===== config.mk =====
export PLATFORM = ihp-sg13g2
export DESIGN_NAME = icache_assoc
export DESIGN_NICKNAME = d
export VERILOG_FILES = /design/src/rtl/cpu_types_pkg.sv /design/src/rtl/icache_pkg.sv /design/src/rtl/icache_tag_array.sv /design/src/rtl/icache_assoc.sv
export SDC_FILE = /design/constraint.sdc
export NUM_CORES = 1
export LEC_CHECK = 0
export BUFFER_PORTS_ARGS = -buffer_cell sg13g2_buf_2
export CAP_MARGIN = 10
export CORE_ASPECT_RATIO = 1.75
export CORE_MARGIN = 30
export CORE_UTILIZATION = 60
export CTS_CLUSTER_DIAMETER = 150
export DETAILED_ROUTE_END_ITERATION = 10
export PLACE_DENSITY = 0.93
export SYNTH_ARGS = -nofsm -noshare
export SYNTH_HDL_FRONTEND = slang
export SYNTH_SLANG_ARGS = --single-unit
export TNS_END_PERCENT = 50

===== constraint.sdc =====
create_clock -name CLK -period 2.8 [get_ports CLK]
set_input_delay 0.28 -clock CLK [delete_from_list [all_inputs] [get_ports CLK]]
set_output_delay 0.28 -clock CLK [all_outputs]
set_load 0.01 [all_outputs]

===== src/rtl/cpu_types_pkg.sv =====
// Shared CPU datapath types used by the cache hierarchy.
package cpu_types_pkg;

    localparam int WORD_W = 32;

    typedef logic [WORD_W-1:0] word_t;

endpackage


===== src/rtl/icache_pkg.sv =====
// Types, constants and address-field helpers for the set-associative icache.
package icache_pkg;

    typedef enum logic {
        IDLE = 1'b0,
        FILL = 1'b1
    } state_e;

    localparam int WORD_BYTES = 4;
    localparam int ADDR_W     = 32;

    // Widths of the word-offset, set-index and tag fields of a fetch address.
    typedef struct packed {
        logic [7:0] woff_w;
        logic [7:0] idx_w;
        logic [7:0] tag_w;
    } field_w_t;

    function automatic field_w_t field_widths(input int sets, input int blkwords);
        field_w_t fw;
        fw.woff_w = 8'($clog2(blkwords));
        fw.idx_w  = 8'($clog2(sets));
        fw.tag_w  = 8'(ADDR_W - $clog2(WORD_BYTES) - $clog2(blkwords) - $clog2(sets));
        return fw;
    endfunction

endpackage


===== src/rtl/icache_tag_array.sv =====
// SETS x WAYS storage of tags, valid bits and block data, plus one
// round-robin replacement pointer per set. Combinational read port for
// lookup, word-wide write port for fills, global flush of the valid bits.
module icache_tag_array
    import icache_pkg::*;
    import cpu_types_pkg::*;
#(
    parameter int SETS     = 8,
    parameter int WAYS     = 2,
    parameter int BLKWORDS = 2,
    localparam field_w_t FW = field_widths(SETS, BLKWORDS),
    localparam int WOFF_W  = int'(FW.woff_w),
    localparam int WOFF_SW = (WOFF_W > 0) ? WOFF_W : 1,
    localparam int IDX_W   = int'(FW.idx_w),
    localparam int TAG_W   = int'(FW.tag_w),
    localparam int WAY_W   = (WAYS > 1) ? $clog2(WAYS) : 1
) (
    input  logic                    CLK,
    input  logic                    RST,
    input  logic                    flush_i,
    // lookup
    input  logic [IDX_W-1:0]        rd_idx_i,
    input  logic [WOFF_SW-1:0]      rd_woff_i,
    output logic [WAYS-1:0]         rd_valid_o,
    output logic [WAYS*TAG_W-1:0]   rd_tag_o,
    output logic [WAYS*WORD_W-1:0]  rd_data_o,
    output logic [WAY_W-1:0]        rd_ptr_o,
    // fill
    input  logic                    wr_en_i,
    input  logic [IDX_W-1:0]        wr_idx_i,
    input  logic [WAY_W-1:0]        wr_way_i,
    input  logic [WOFF_SW-1:0]      wr_woff_i,
    input  logic [WORD_W-1:0]       wr_data_i,
    input  logic                    commit_i,
    input  logic [TAG_W-1:0]        wr_tag_i
);

    logic [SETS-1:0][WAYS-1:0]  valid_q;
    logic [SETS-1:0][WAY_W-1:0] ptr_q;
    logic [TAG_W-1:0]           tag_q  [SETS][WAYS];
    word_t                      data_q [SETS][WAYS][BLKWORDS];

    // Round-robin successor; with a single way it stays at zero.
    function automatic logic [WAY_W-1:0] ptr_next(input logic [WAY_W-1:0] p);
        return (p == WAY_W'(WAYS - 1)) ? '0 : p + 1'b1;
    endfunction

    // Valid bits and replacement pointers; flush beats a completing fill.
    always_ff @(posedge CLK) begin
        if (RST) begin
            valid_q <= '0;
            ptr_q   <= '0;
        end else if (flush_i) begin
            valid_q <= '0;
        end else if (commit_i) begin
            valid_q[wr_idx_i][wr_way_i] <= 1'b1;
            ptr_q[wr_idx_i]             <= ptr_next(ptr_q[wr_idx_i]);
        end
    end

    // Tag and data storage written during fills.
    // NOTE: tag/data arrays are deliberately not reset; the valid bits alone
    // give them meaning, and leaving them reset-free lets them map onto RAM.
    always_ff @(posedge CLK) begin
        if (wr_en_i) begin
            data_q[wr_idx_i][wr_way_i][wr_woff_i] <= wr_data_i;
        end
        if (commit_i) begin
            tag_q[wr_idx_i][wr_way_i] <= wr_tag_i;
        end
    end

    for (genvar w = 0; w < WAYS; w++) begin : g_rd
        assign rd_valid_o[w]                  = valid_q[rd_idx_i][w];
        assign rd_tag_o[w*TAG_W +: TAG_W]     = tag_q[rd_idx_i][w];
        assign rd_data_o[w*WORD_W +: WORD_W]  = data_q[rd_idx_i][w][rd_woff_i];
    end

    assign rd_ptr_o = ptr_q[rd_idx_i];

endmodule


===== src/rtl/icache_assoc.sv =====
// Set-associative instruction cache: zero-latency hits in IDLE, multi-word
// block fill from memory in FILL, single-cycle flush, saturating counters.
module icache_assoc
    import icache_pkg::*;
    import cpu_types_pkg::*;
#(
    parameter int CPUID    = 0,
    parameter int SETS     = 8,
    parameter int WAYS     = 2,
    parameter int BLKWORDS = 2
) (
    input  logic        CLK,
    input  logic        RST,
    // datapath side
    input  logic        imemREN,
    input  logic [31:0] imemaddr,
    output logic        ihit,
    output logic [31:0] imemload,
    input  logic        iflush,
    // memory side
    output logic        iREN,
    output logic [31:0] iaddr,
    input  logic        iwait,
    input  logic [31:0] iload,
    // statistics
    output logic [31:0] hit_count,
    output logic [31:0] miss_count
);

    localparam field_w_t FW = field_widths(SETS, BLKWORDS);
    localparam int WOFF_W   = int'(FW.woff_w);
    localparam int WOFF_SW  = (WOFF_W > 0) ? WOFF_W : 1;
    localparam int IDX_W    = int'(FW.idx_w);
    localparam int TAG_W    = int'(FW.tag_w);
    localparam int WAY_W    = (WAYS > 1) ? $clog2(WAYS) : 1;
    localparam int BYTE_W   = $clog2(WORD_BYTES);
    localparam logic [31:0] BLK_MASK = 32'(BLKWORDS * WORD_BYTES - 1);
    localparam logic [WOFF_SW-1:0] LAST_WORD = WOFF_SW'(BLKWORDS - 1);

    // CPUID picks this cache's slot in the ccif arrays one level up;
    // nothing inside the cache depends on it.
    logic [31:0] unused_cpuid;
    assign unused_cpuid = CPUID;

    // Request address fields.
    logic [IDX_W-1:0]   req_idx;
    logic [TAG_W-1:0]   req_tag;
    logic [WOFF_SW-1:0] req_woff;

    assign req_idx  = imemaddr[BYTE_W+WOFF_W +: IDX_W];
    assign req_tag  = imemaddr[31 -: TAG_W];
    assign req_woff = (WOFF_W == 0) ? '0 : imemaddr[BYTE_W +: WOFF_SW];

    // Registered state.
    state_e             state_q, state_d;
    logic [31:0]        base_q, base_d;
    logic [WAY_W-1:0]   victim_q, victim_d;
    logic [WOFF_SW-1:0] wcnt_q, wcnt_d;
    logic [31:0]        hit_count_q, miss_count_q;

    // Tag array interface.
    logic [WAYS-1:0]        rd_valid;
    logic [WAYS*TAG_W-1:0]  rd_tag;
    logic [WAYS*WORD_W-1:0] rd_data;
    logic [WAY_W-1:0]       rd_ptr;
    logic                   wr_en;
    logic                   commit;

    // Lookup results.
    logic             hit_any;
    word_t            hit_word;
    logic [WAY_W-1:0] victim;
    logic             free_found;
    logic             start_miss;

    icache_tag_array #(
        .SETS     (SETS),
        .WAYS     (WAYS),
        .BLKWORDS (BLKWORDS)
    ) u_tag_array (
        .CLK        (CLK),
        .RST        (RST),
        .flush_i    (iflush),
        .rd_idx_i   (req_idx),
        .rd_woff_i  (req_woff),
        .rd_valid_o (rd_valid),
        .rd_tag_o   (rd_tag),
        .rd_data_o  (rd_data),
        .rd_ptr_o   (rd_ptr),
        .wr_en_i    (wr_en),
        .wr_idx_i   (base_q[BYTE_W+WOFF_W +: IDX_W]),
        .wr_way_i   (victim_q),
        .wr_woff_i  (wcnt_q),
        .wr_data_i  (iload),
        .commit_i   (commit),
        .wr_tag_i   (base_q[31 -: TAG_W])
    );

    // Tag compare across the ways of the addressed set, and victim choice:
    // lowest invalid way, else the set's round-robin pointer.
    // NOTE: every variable written here gets a default first, so no path
    // through the block can leave a value held and infer a latch.
    always_comb begin
        hit_any    = 1'b0;
        hit_word   = '0;
        victim     = rd_ptr;
        free_found = 1'b0;
        for (int w = 0; w < WAYS; w++) begin
            if (rd_valid[w] && (rd_tag[w*TAG_W +: TAG_W] == req_tag)) begin
                hit_any  = 1'b1;
                hit_word = rd_data[w*WORD_W +: WORD_W];
            end
            if (!free_found && !rd_valid[w]) begin
                victim     = WAY_W'(w);
                free_found = 1'b1;
            end
        end
    end

    // Next-state and output logic of the IDLE/FILL controller.
    always_comb begin
        state_d    = state_q;
        base_d     = base_q;
        victim_d   = victim_q;
        wcnt_d     = wcnt_q;
        ihit       = 1'b0;
        imemload   = '0;
        iREN       = 1'b0;
        iaddr      = '0;
        wr_en      = 1'b0;
        commit     = 1'b0;
        start_miss = 1'b0;
        case (state_q)
            IDLE: begin
                // A flush in IDLE suppresses both the hit and a fill start;
                // the request simply retries next cycle.
                if (imemREN && !iflush) begin
                    if (hit_any) begin
                        ihit     = 1'b1;
                        imemload = hit_word;
                    end else begin
                        base_d     = imemaddr & ~BLK_MASK;
                        victim_d   = victim;
                        wcnt_d     = '0;
                        start_miss = 1'b1;
                        state_d    = FILL;
                    end
                end
            end
            FILL: begin
                iREN  = 1'b1;
                iaddr = base_q + (32'(wcnt_q) << BYTE_W);
                if (iflush) begin
                    state_d = IDLE;
                end else if (!iwait) begin
                    wr_en = 1'b1;
                    if (wcnt_q == LAST_WORD) begin
                        commit  = 1'b1;
                        state_d = IDLE;
                    end else begin
                        wcnt_d = wcnt_q + 1'b1;
                    end
                end
            end
            default: state_d = IDLE;
        endcase
    end

    // Controller state register.
    // NOTE: sequential state uses non-blocking assignments so every flop
    // samples pre-edge values regardless of statement order.
    always_ff @(posedge CLK) begin
        if (RST) begin
            state_q  <= IDLE;
            base_q   <= '0;
            victim_q <= '0;
            wcnt_q   <= '0;
        end else begin
            state_q  <= state_d;
            base_q   <= base_d;
            victim_q <= victim_d;
            wcnt_q   <= wcnt_d;
        end
    end

    // Saturating hit-cycle and miss counters.
    always_ff @(posedge CLK) begin
        if (RST) begin
            hit_count_q  <= '0;
            miss_count_q <= '0;
        end else begin
            if (ihit && (hit_count_q != '1)) begin
                hit_count_q <= hit_count_q + 32'd1;
            end
            if (start_miss && (miss_count_q != '1)) begin
                miss_count_q <= miss_count_q + 32'd1;
            end
        end
    end

    assign hit_count  = hit_count_q;
    assign miss_count = miss_count_q;

endmodule


# Yosys cells after proc, flatten, opt, wreduce, memory -nomap -nowiden
# Memories as Yosys holds them, arrays and structs flattened.
# Index checks and enable logic that the tools add are counted.
# totals
latchBits	0
memories	2
regBits	120
ram_bits	1440
wordCells	134
mem_bits_ro	0
out_inout_bits	130
# mem_list
name	words	width	read_ports	rd_ports_with_merged_regs	wr	line	source
u_tag_array.data_q	8	128	1	0	1	icache_tag_array.sv:41	word_t data_q [SETS][WAYS][BLKWORDS];
u_tag_array.tag_q	8	52	1	0	1	icache_tag_array.sv:40	logic [TAG_W-1:0] tag_q [SETS][WAYS];
# classes
add_sub_neg	5
n_mul	0
order_cmp	10
n_reduce_logical	16
bitwise_logic	7
n_div	0
n_eq_ne	8
n_mux	64
shift	0
# ops
op	n
$mux W32	13
$mux W128	1
$add A32 B1 Y32 const B	2
$demux W64 S1	1
$mux W64	1
$ne A32 B32 Y1 const B	2
$eq A26 B26 Y1	2
$mux W52	1
$mux W1	33
$add A32 B3 Y32	1
$demux W32 S1	1
$demux W26 S1	1
$mux W26	1
$or A16 B16 Y16	1
$logic_and A1 B1 Y1	10
$bwmux W8	1
$lt A3 B4 Y1 const B	2
$ne A2 B2 Y1 const B	4
$bmux W1 S3	2
$bmux W2 S3	1
$demux W2 S3	1
$ge A2 B2 Y1 const B	3
$not A1 Y2	3
$lt A2 B1 Y1 const B	2
other kinds (14)	20

# Logic depth before layout (Yosys ltp)
# depth
ltp_word	9
ltp_mapped	14
depth_no_buf	8

# Modules after synthesis
# A second synthesis with hierarchy kept.
# hier_totals
cells_unflattened	5075
hier_area_um2	136251.5
# modules_own_cells
mod	seq_area_each_um2	cells_each	area_each_um2	n_inst
icache_tag_array	71719.6	4278	124262.0	1
icache_assoc	4702.9	797	11989.5	1

# Worst setup path before layout
# OpenSTA, ideal clock, no wires.
# synth_timing
path_kind	input-to-output
startpoint	in imemaddr[5]
endpoint	out imemload[10]
path_slack_ns	0.670
arrival_time_ns	1.850
path_buffers	5
path_stages	13
required_time_ns	2.520
path_cell_list	buf_8 > buf_8 > buf_4 > mux2_1 > mux4_1 > xnor2_1 > nand4_1 > nor4_2 > nand2_1 > buf_2 > buf_2 > mux2_1 > and2_1
# synth_between
elab_chain_len	9
word_cells_on_any_way	21
cone_classes	eq/ne: 2; mux: 15; reduce/logical: 2; memory: 2
# synth_lines
element	line	source
start, declared	icache_assoc.sv:16	input logic [31:0] imemaddr,
parallel branches: the longest is 6 deep, another holds $mem_v2 Z8 W52	--	
$mux W32 (*)	icache_assoc.sv:138	if (hit_any) begin
$mux W32 (*)	icache_assoc.sv:137	if (imemREN && !iflush) begin
$mux W32 (*)	icache_assoc.sv:133	case (state_q)
end, declared	icache_assoc.sv:18	output logic [31:0] imemload,
# Every way passes the cells marked *. The select of a mux whose other input is x is not followed.

# Final worst setup path
# layout_timing
startpoint	in imemaddr[5]
endpoint	out imemload[19]
# Same word-level chain as after synthesis.

==> flow_metrics.tcl <==
set metrics [dict create \
    num_io_pins 199 \
    setup_ws_ns -0.251 \
    hold_viol_final 0 \
    coreArea_sq_um 220000 \
    viasPerCell 7.67 \
    cts_buffers 244 \
    cp-start-kind "input port" \
    synth.avg_cell_area_sq_um 27.3 \
    ant_nets 0 \
    clockBufferDepth 4 \
    status "finished with violations" \
    finish.net_count 7235 \
    clk_pin_slew_ns 0.02 \
    first_pass_iters 5 \
    die_w_um 416 \
    wl_um 358000 \
    gp_congestion 0.495 \
    cp.arrival_ns 2.77 \
    final_layout_size_suffix_gt1_share_pct 10.0 \
    row_count 164 \
    antenna_found_initial 0 \
    finalPower_mw 53.1 \
    max-vdd-ir-drop_mv 4.91 \
    final.period_utilization_pct 109 \
    vias 55000 \
    drt_iter0_markers 5777 \
    yosys_warnings 1 \
    ff2ff_setup_slack_ns 0.02 \
    yosys.area_share.simple_pct 3.37 \
    cp_cell_sequence "buf_2, buf_8, buf_2, mux4_1, mux2_1, xnor2_1, buf_2, buf_1, nand4_1, nor4_2, buf_2, nand2_2, buf_8, buf_16, buf_16, mux2_1, and2_2, buf_8" \
    cts_max_level 5 \
    synth_mux_area_share_pct 33.6 \
    die_area_sq_um 284000 \
    hpwl_um 204000 \
    cp_common_cell "buf_2" \
    dp_cells 6809 \
    grt_start_max_net_pins 17 \
    diodes 0 \
    port_buffers 194 \
    final_cell_area_sq_um 161000 \
    clock_sinks 1560 \
    clkLatencyLatePin_ns 0.46 \
    grt_pass1_wl_um 485000 \
    cp.required_ns 2.52 \
    taps 0 \
    max_stage_delay_ns 0.28 \
    cts_root_buf "buf_16" \
    fanout_violations 1 \
    end_kind "output pin" \
    syn-cell-area_sq_um 133000 \
    cp_slowest_cell "mux4_1" \
    p_per_area_nw_per_um2 330 \
    rsz0062_at_grt "yes" \
    critPathKind "in2out" \
    placed_cell_area_sq_um 148000 \
    ys_seq_area_share_pct 57.4 \
    finalCriticalPeriod_ns 3.05 \
    final_cell_mix "mux2_1 (1590), tiehi (1560), dfrbpq_1 (1545), buf_1 (595), mux4_1 (410)" \
    p_leak_nw 5170 \
    synth-compound-area-share_pct 1.14 \
    instances_no_fill 7167 \
    wl_per_cell_um 49.9 \
    syn_to_final_growth_pct 21.1 \
    maxSlewHeadroom_pct 68.3 \
    synthDistinctLibCells 36 \
    synth_comb_area_leader "multiplexers" \
    cts_tree "built" \
    synthesis.instances 4872 \
    tightestPinTransition_ns 0.795 \
    grt_usage_pct 15.3 \
    drc 0 \
    fmax_mhz 328 \
    slew_violations 0 \
    setup_viol 47 \
    holdWs_ns 0.122 \
    min_path_type "in2reg" \
    maxCapViolCount 0 \
    grt_overflow 0 \
    fin_skew_ns 0.0382 \
    dieHeight_um 683 \
    ys_seq_elements 1560 \
    final_util_pct 73.1 \
    final_common_cell "mux2_1" \
    violations "fanout limit, setup timing" \
    start_util_pct 60.3 \
    synth_xor_area_share_pct 0.567 \
    grt_pass1_vias 52500 \
    cp_max_fo 8 \
]
==> path summary, 6_finish.rpt <==
kind,start,end,cells after the start
max,imemaddr[5],imemload[19],18
min,imemaddr[9],base_q[9]$_SDFFE_PP0P_,3
max reg2reg,u_tag_array.tag_q[3][4]$_DFFE_PP_,base_q[25]$_SDFFE_PP0P_,20
min reg2reg,u_tag_array.data_q[4][101]$_DFFE_PP_,u_tag_array.data_q[4][101]$_DFFE_PP_,1
==> through the flow <==
stage                     setup TNS [ns]  worst slack, ns
final                              -6.60           -0.251
after detailed placement          -10.81           -0.380
after floorplan                        0            0.670
after CTS                         -0.613          -0.0449
after global routing              -13.44           -0.389
after global placement             -5.78           -0.273
==> power breakdown <==
group          switching, mW  total, mW  internal (mW)
Combinational           1.16       2.22           1.06
Sequential             0.165       30.8           30.6
Clock                   7.28       20.1           12.8
==> cell families after synthesis <==
logic type | Yosys count
multiplexers | 2011
flip-flops | 1560
buffers and inverters | 615
AND/OR/NAND/NOR | 477
AO/OA/AOI/OAI | 155
XOR/XNOR | 52
other | 2
==> flip-flops by register name (all words and copies together) (netlist names) <==
| name | count |
|---|---|
| base_q | 29 |
| hit_count | 32 |
| miss_count | 32 |
| state_q | 1 |
| u_tag_array.data_q | 1024 |
| u_tag_array.ptr_q | 8 |
| u_tag_array.tag_q | 416 |
| u_tag_array.valid_q | 16 |
| victim_q | 1 |
| wcnt_q | 1 |
==> synthesized netlist by cell type <==
master    number  area (sq um)
mux2_1      1601         29000
dfrbpq_1    1560         76400
buf_1        440          3190
mux4_1       410         15600
a21oi_1       94           853
and2_1        82           744
buf_2         78           708
nand2_1       71           515
nor2_1        64           464
nand3_1       59           535
nand4_1       53           577
xnor2_1       52           755
inv_1         44           240
nand2b_1      34           308
o21ai_1       32           290
buf_4         28           406
nor2b_1       26           236
nor3_1        23           209
a21o_1        22           279
buf_8         22           519
or3_1         22           279
and4_1         9           131
nor4_2         8           174
and3_1         7          88.9
or2_1          6          54.4
a221oi_1       4          58.1
nor3_2         4          65.3
nor4_1         4          43.5
a22oi_1        3          32.5
buf_16         3           136
and3_2         2          25.4
nand2_2        1          10.9
nand3b_1       1          12.7
or4_1          1          14.5
tiehi          1          7.26
tielo          1          7.26
==> layer usage <==
layer,part of all wire [%],vias to the layer above,GRT usage (%),wire [um]
Metal1,-,22600,-,-
Metal2,51,27600,41.3,183000
Metal3,34,4755,18.7,123000
Metal4,14,85,3.78,51300
Metal5,0.15,-,0.0120,541
==> final cells by class <==
class	count	area (sq um)
Fill cell	7254	59400
Tie cell	1562	11300
Sequential cell	1560	76400
Timing Repair Buffer	1059	10300
Multi-Input combinational cell	2695	51500
Clock buffer	247	11200
Inverter	44	240
==> worst max-delay path, delay by kind of cell <==
family / cells / cell delay (ns)
multiplexers: 3 / 0.59
buffers and inverters: 10 / 1.15
AND/OR/NAND/NOR: 4 / 0.60
XOR/XNOR: 1 / 0.12
==> timing repair <==
action / CTS / global route
gates resized for setup: 49 / 72
setup endpoints to repair: 33 / 129
pin swaps: 31 / 33
setup buffers: 42 / 30
hold endpoints to repair: 113 / 5
hold buffers: 51 / 4
No activity file was read; power rests on OpenSTA's default activity.
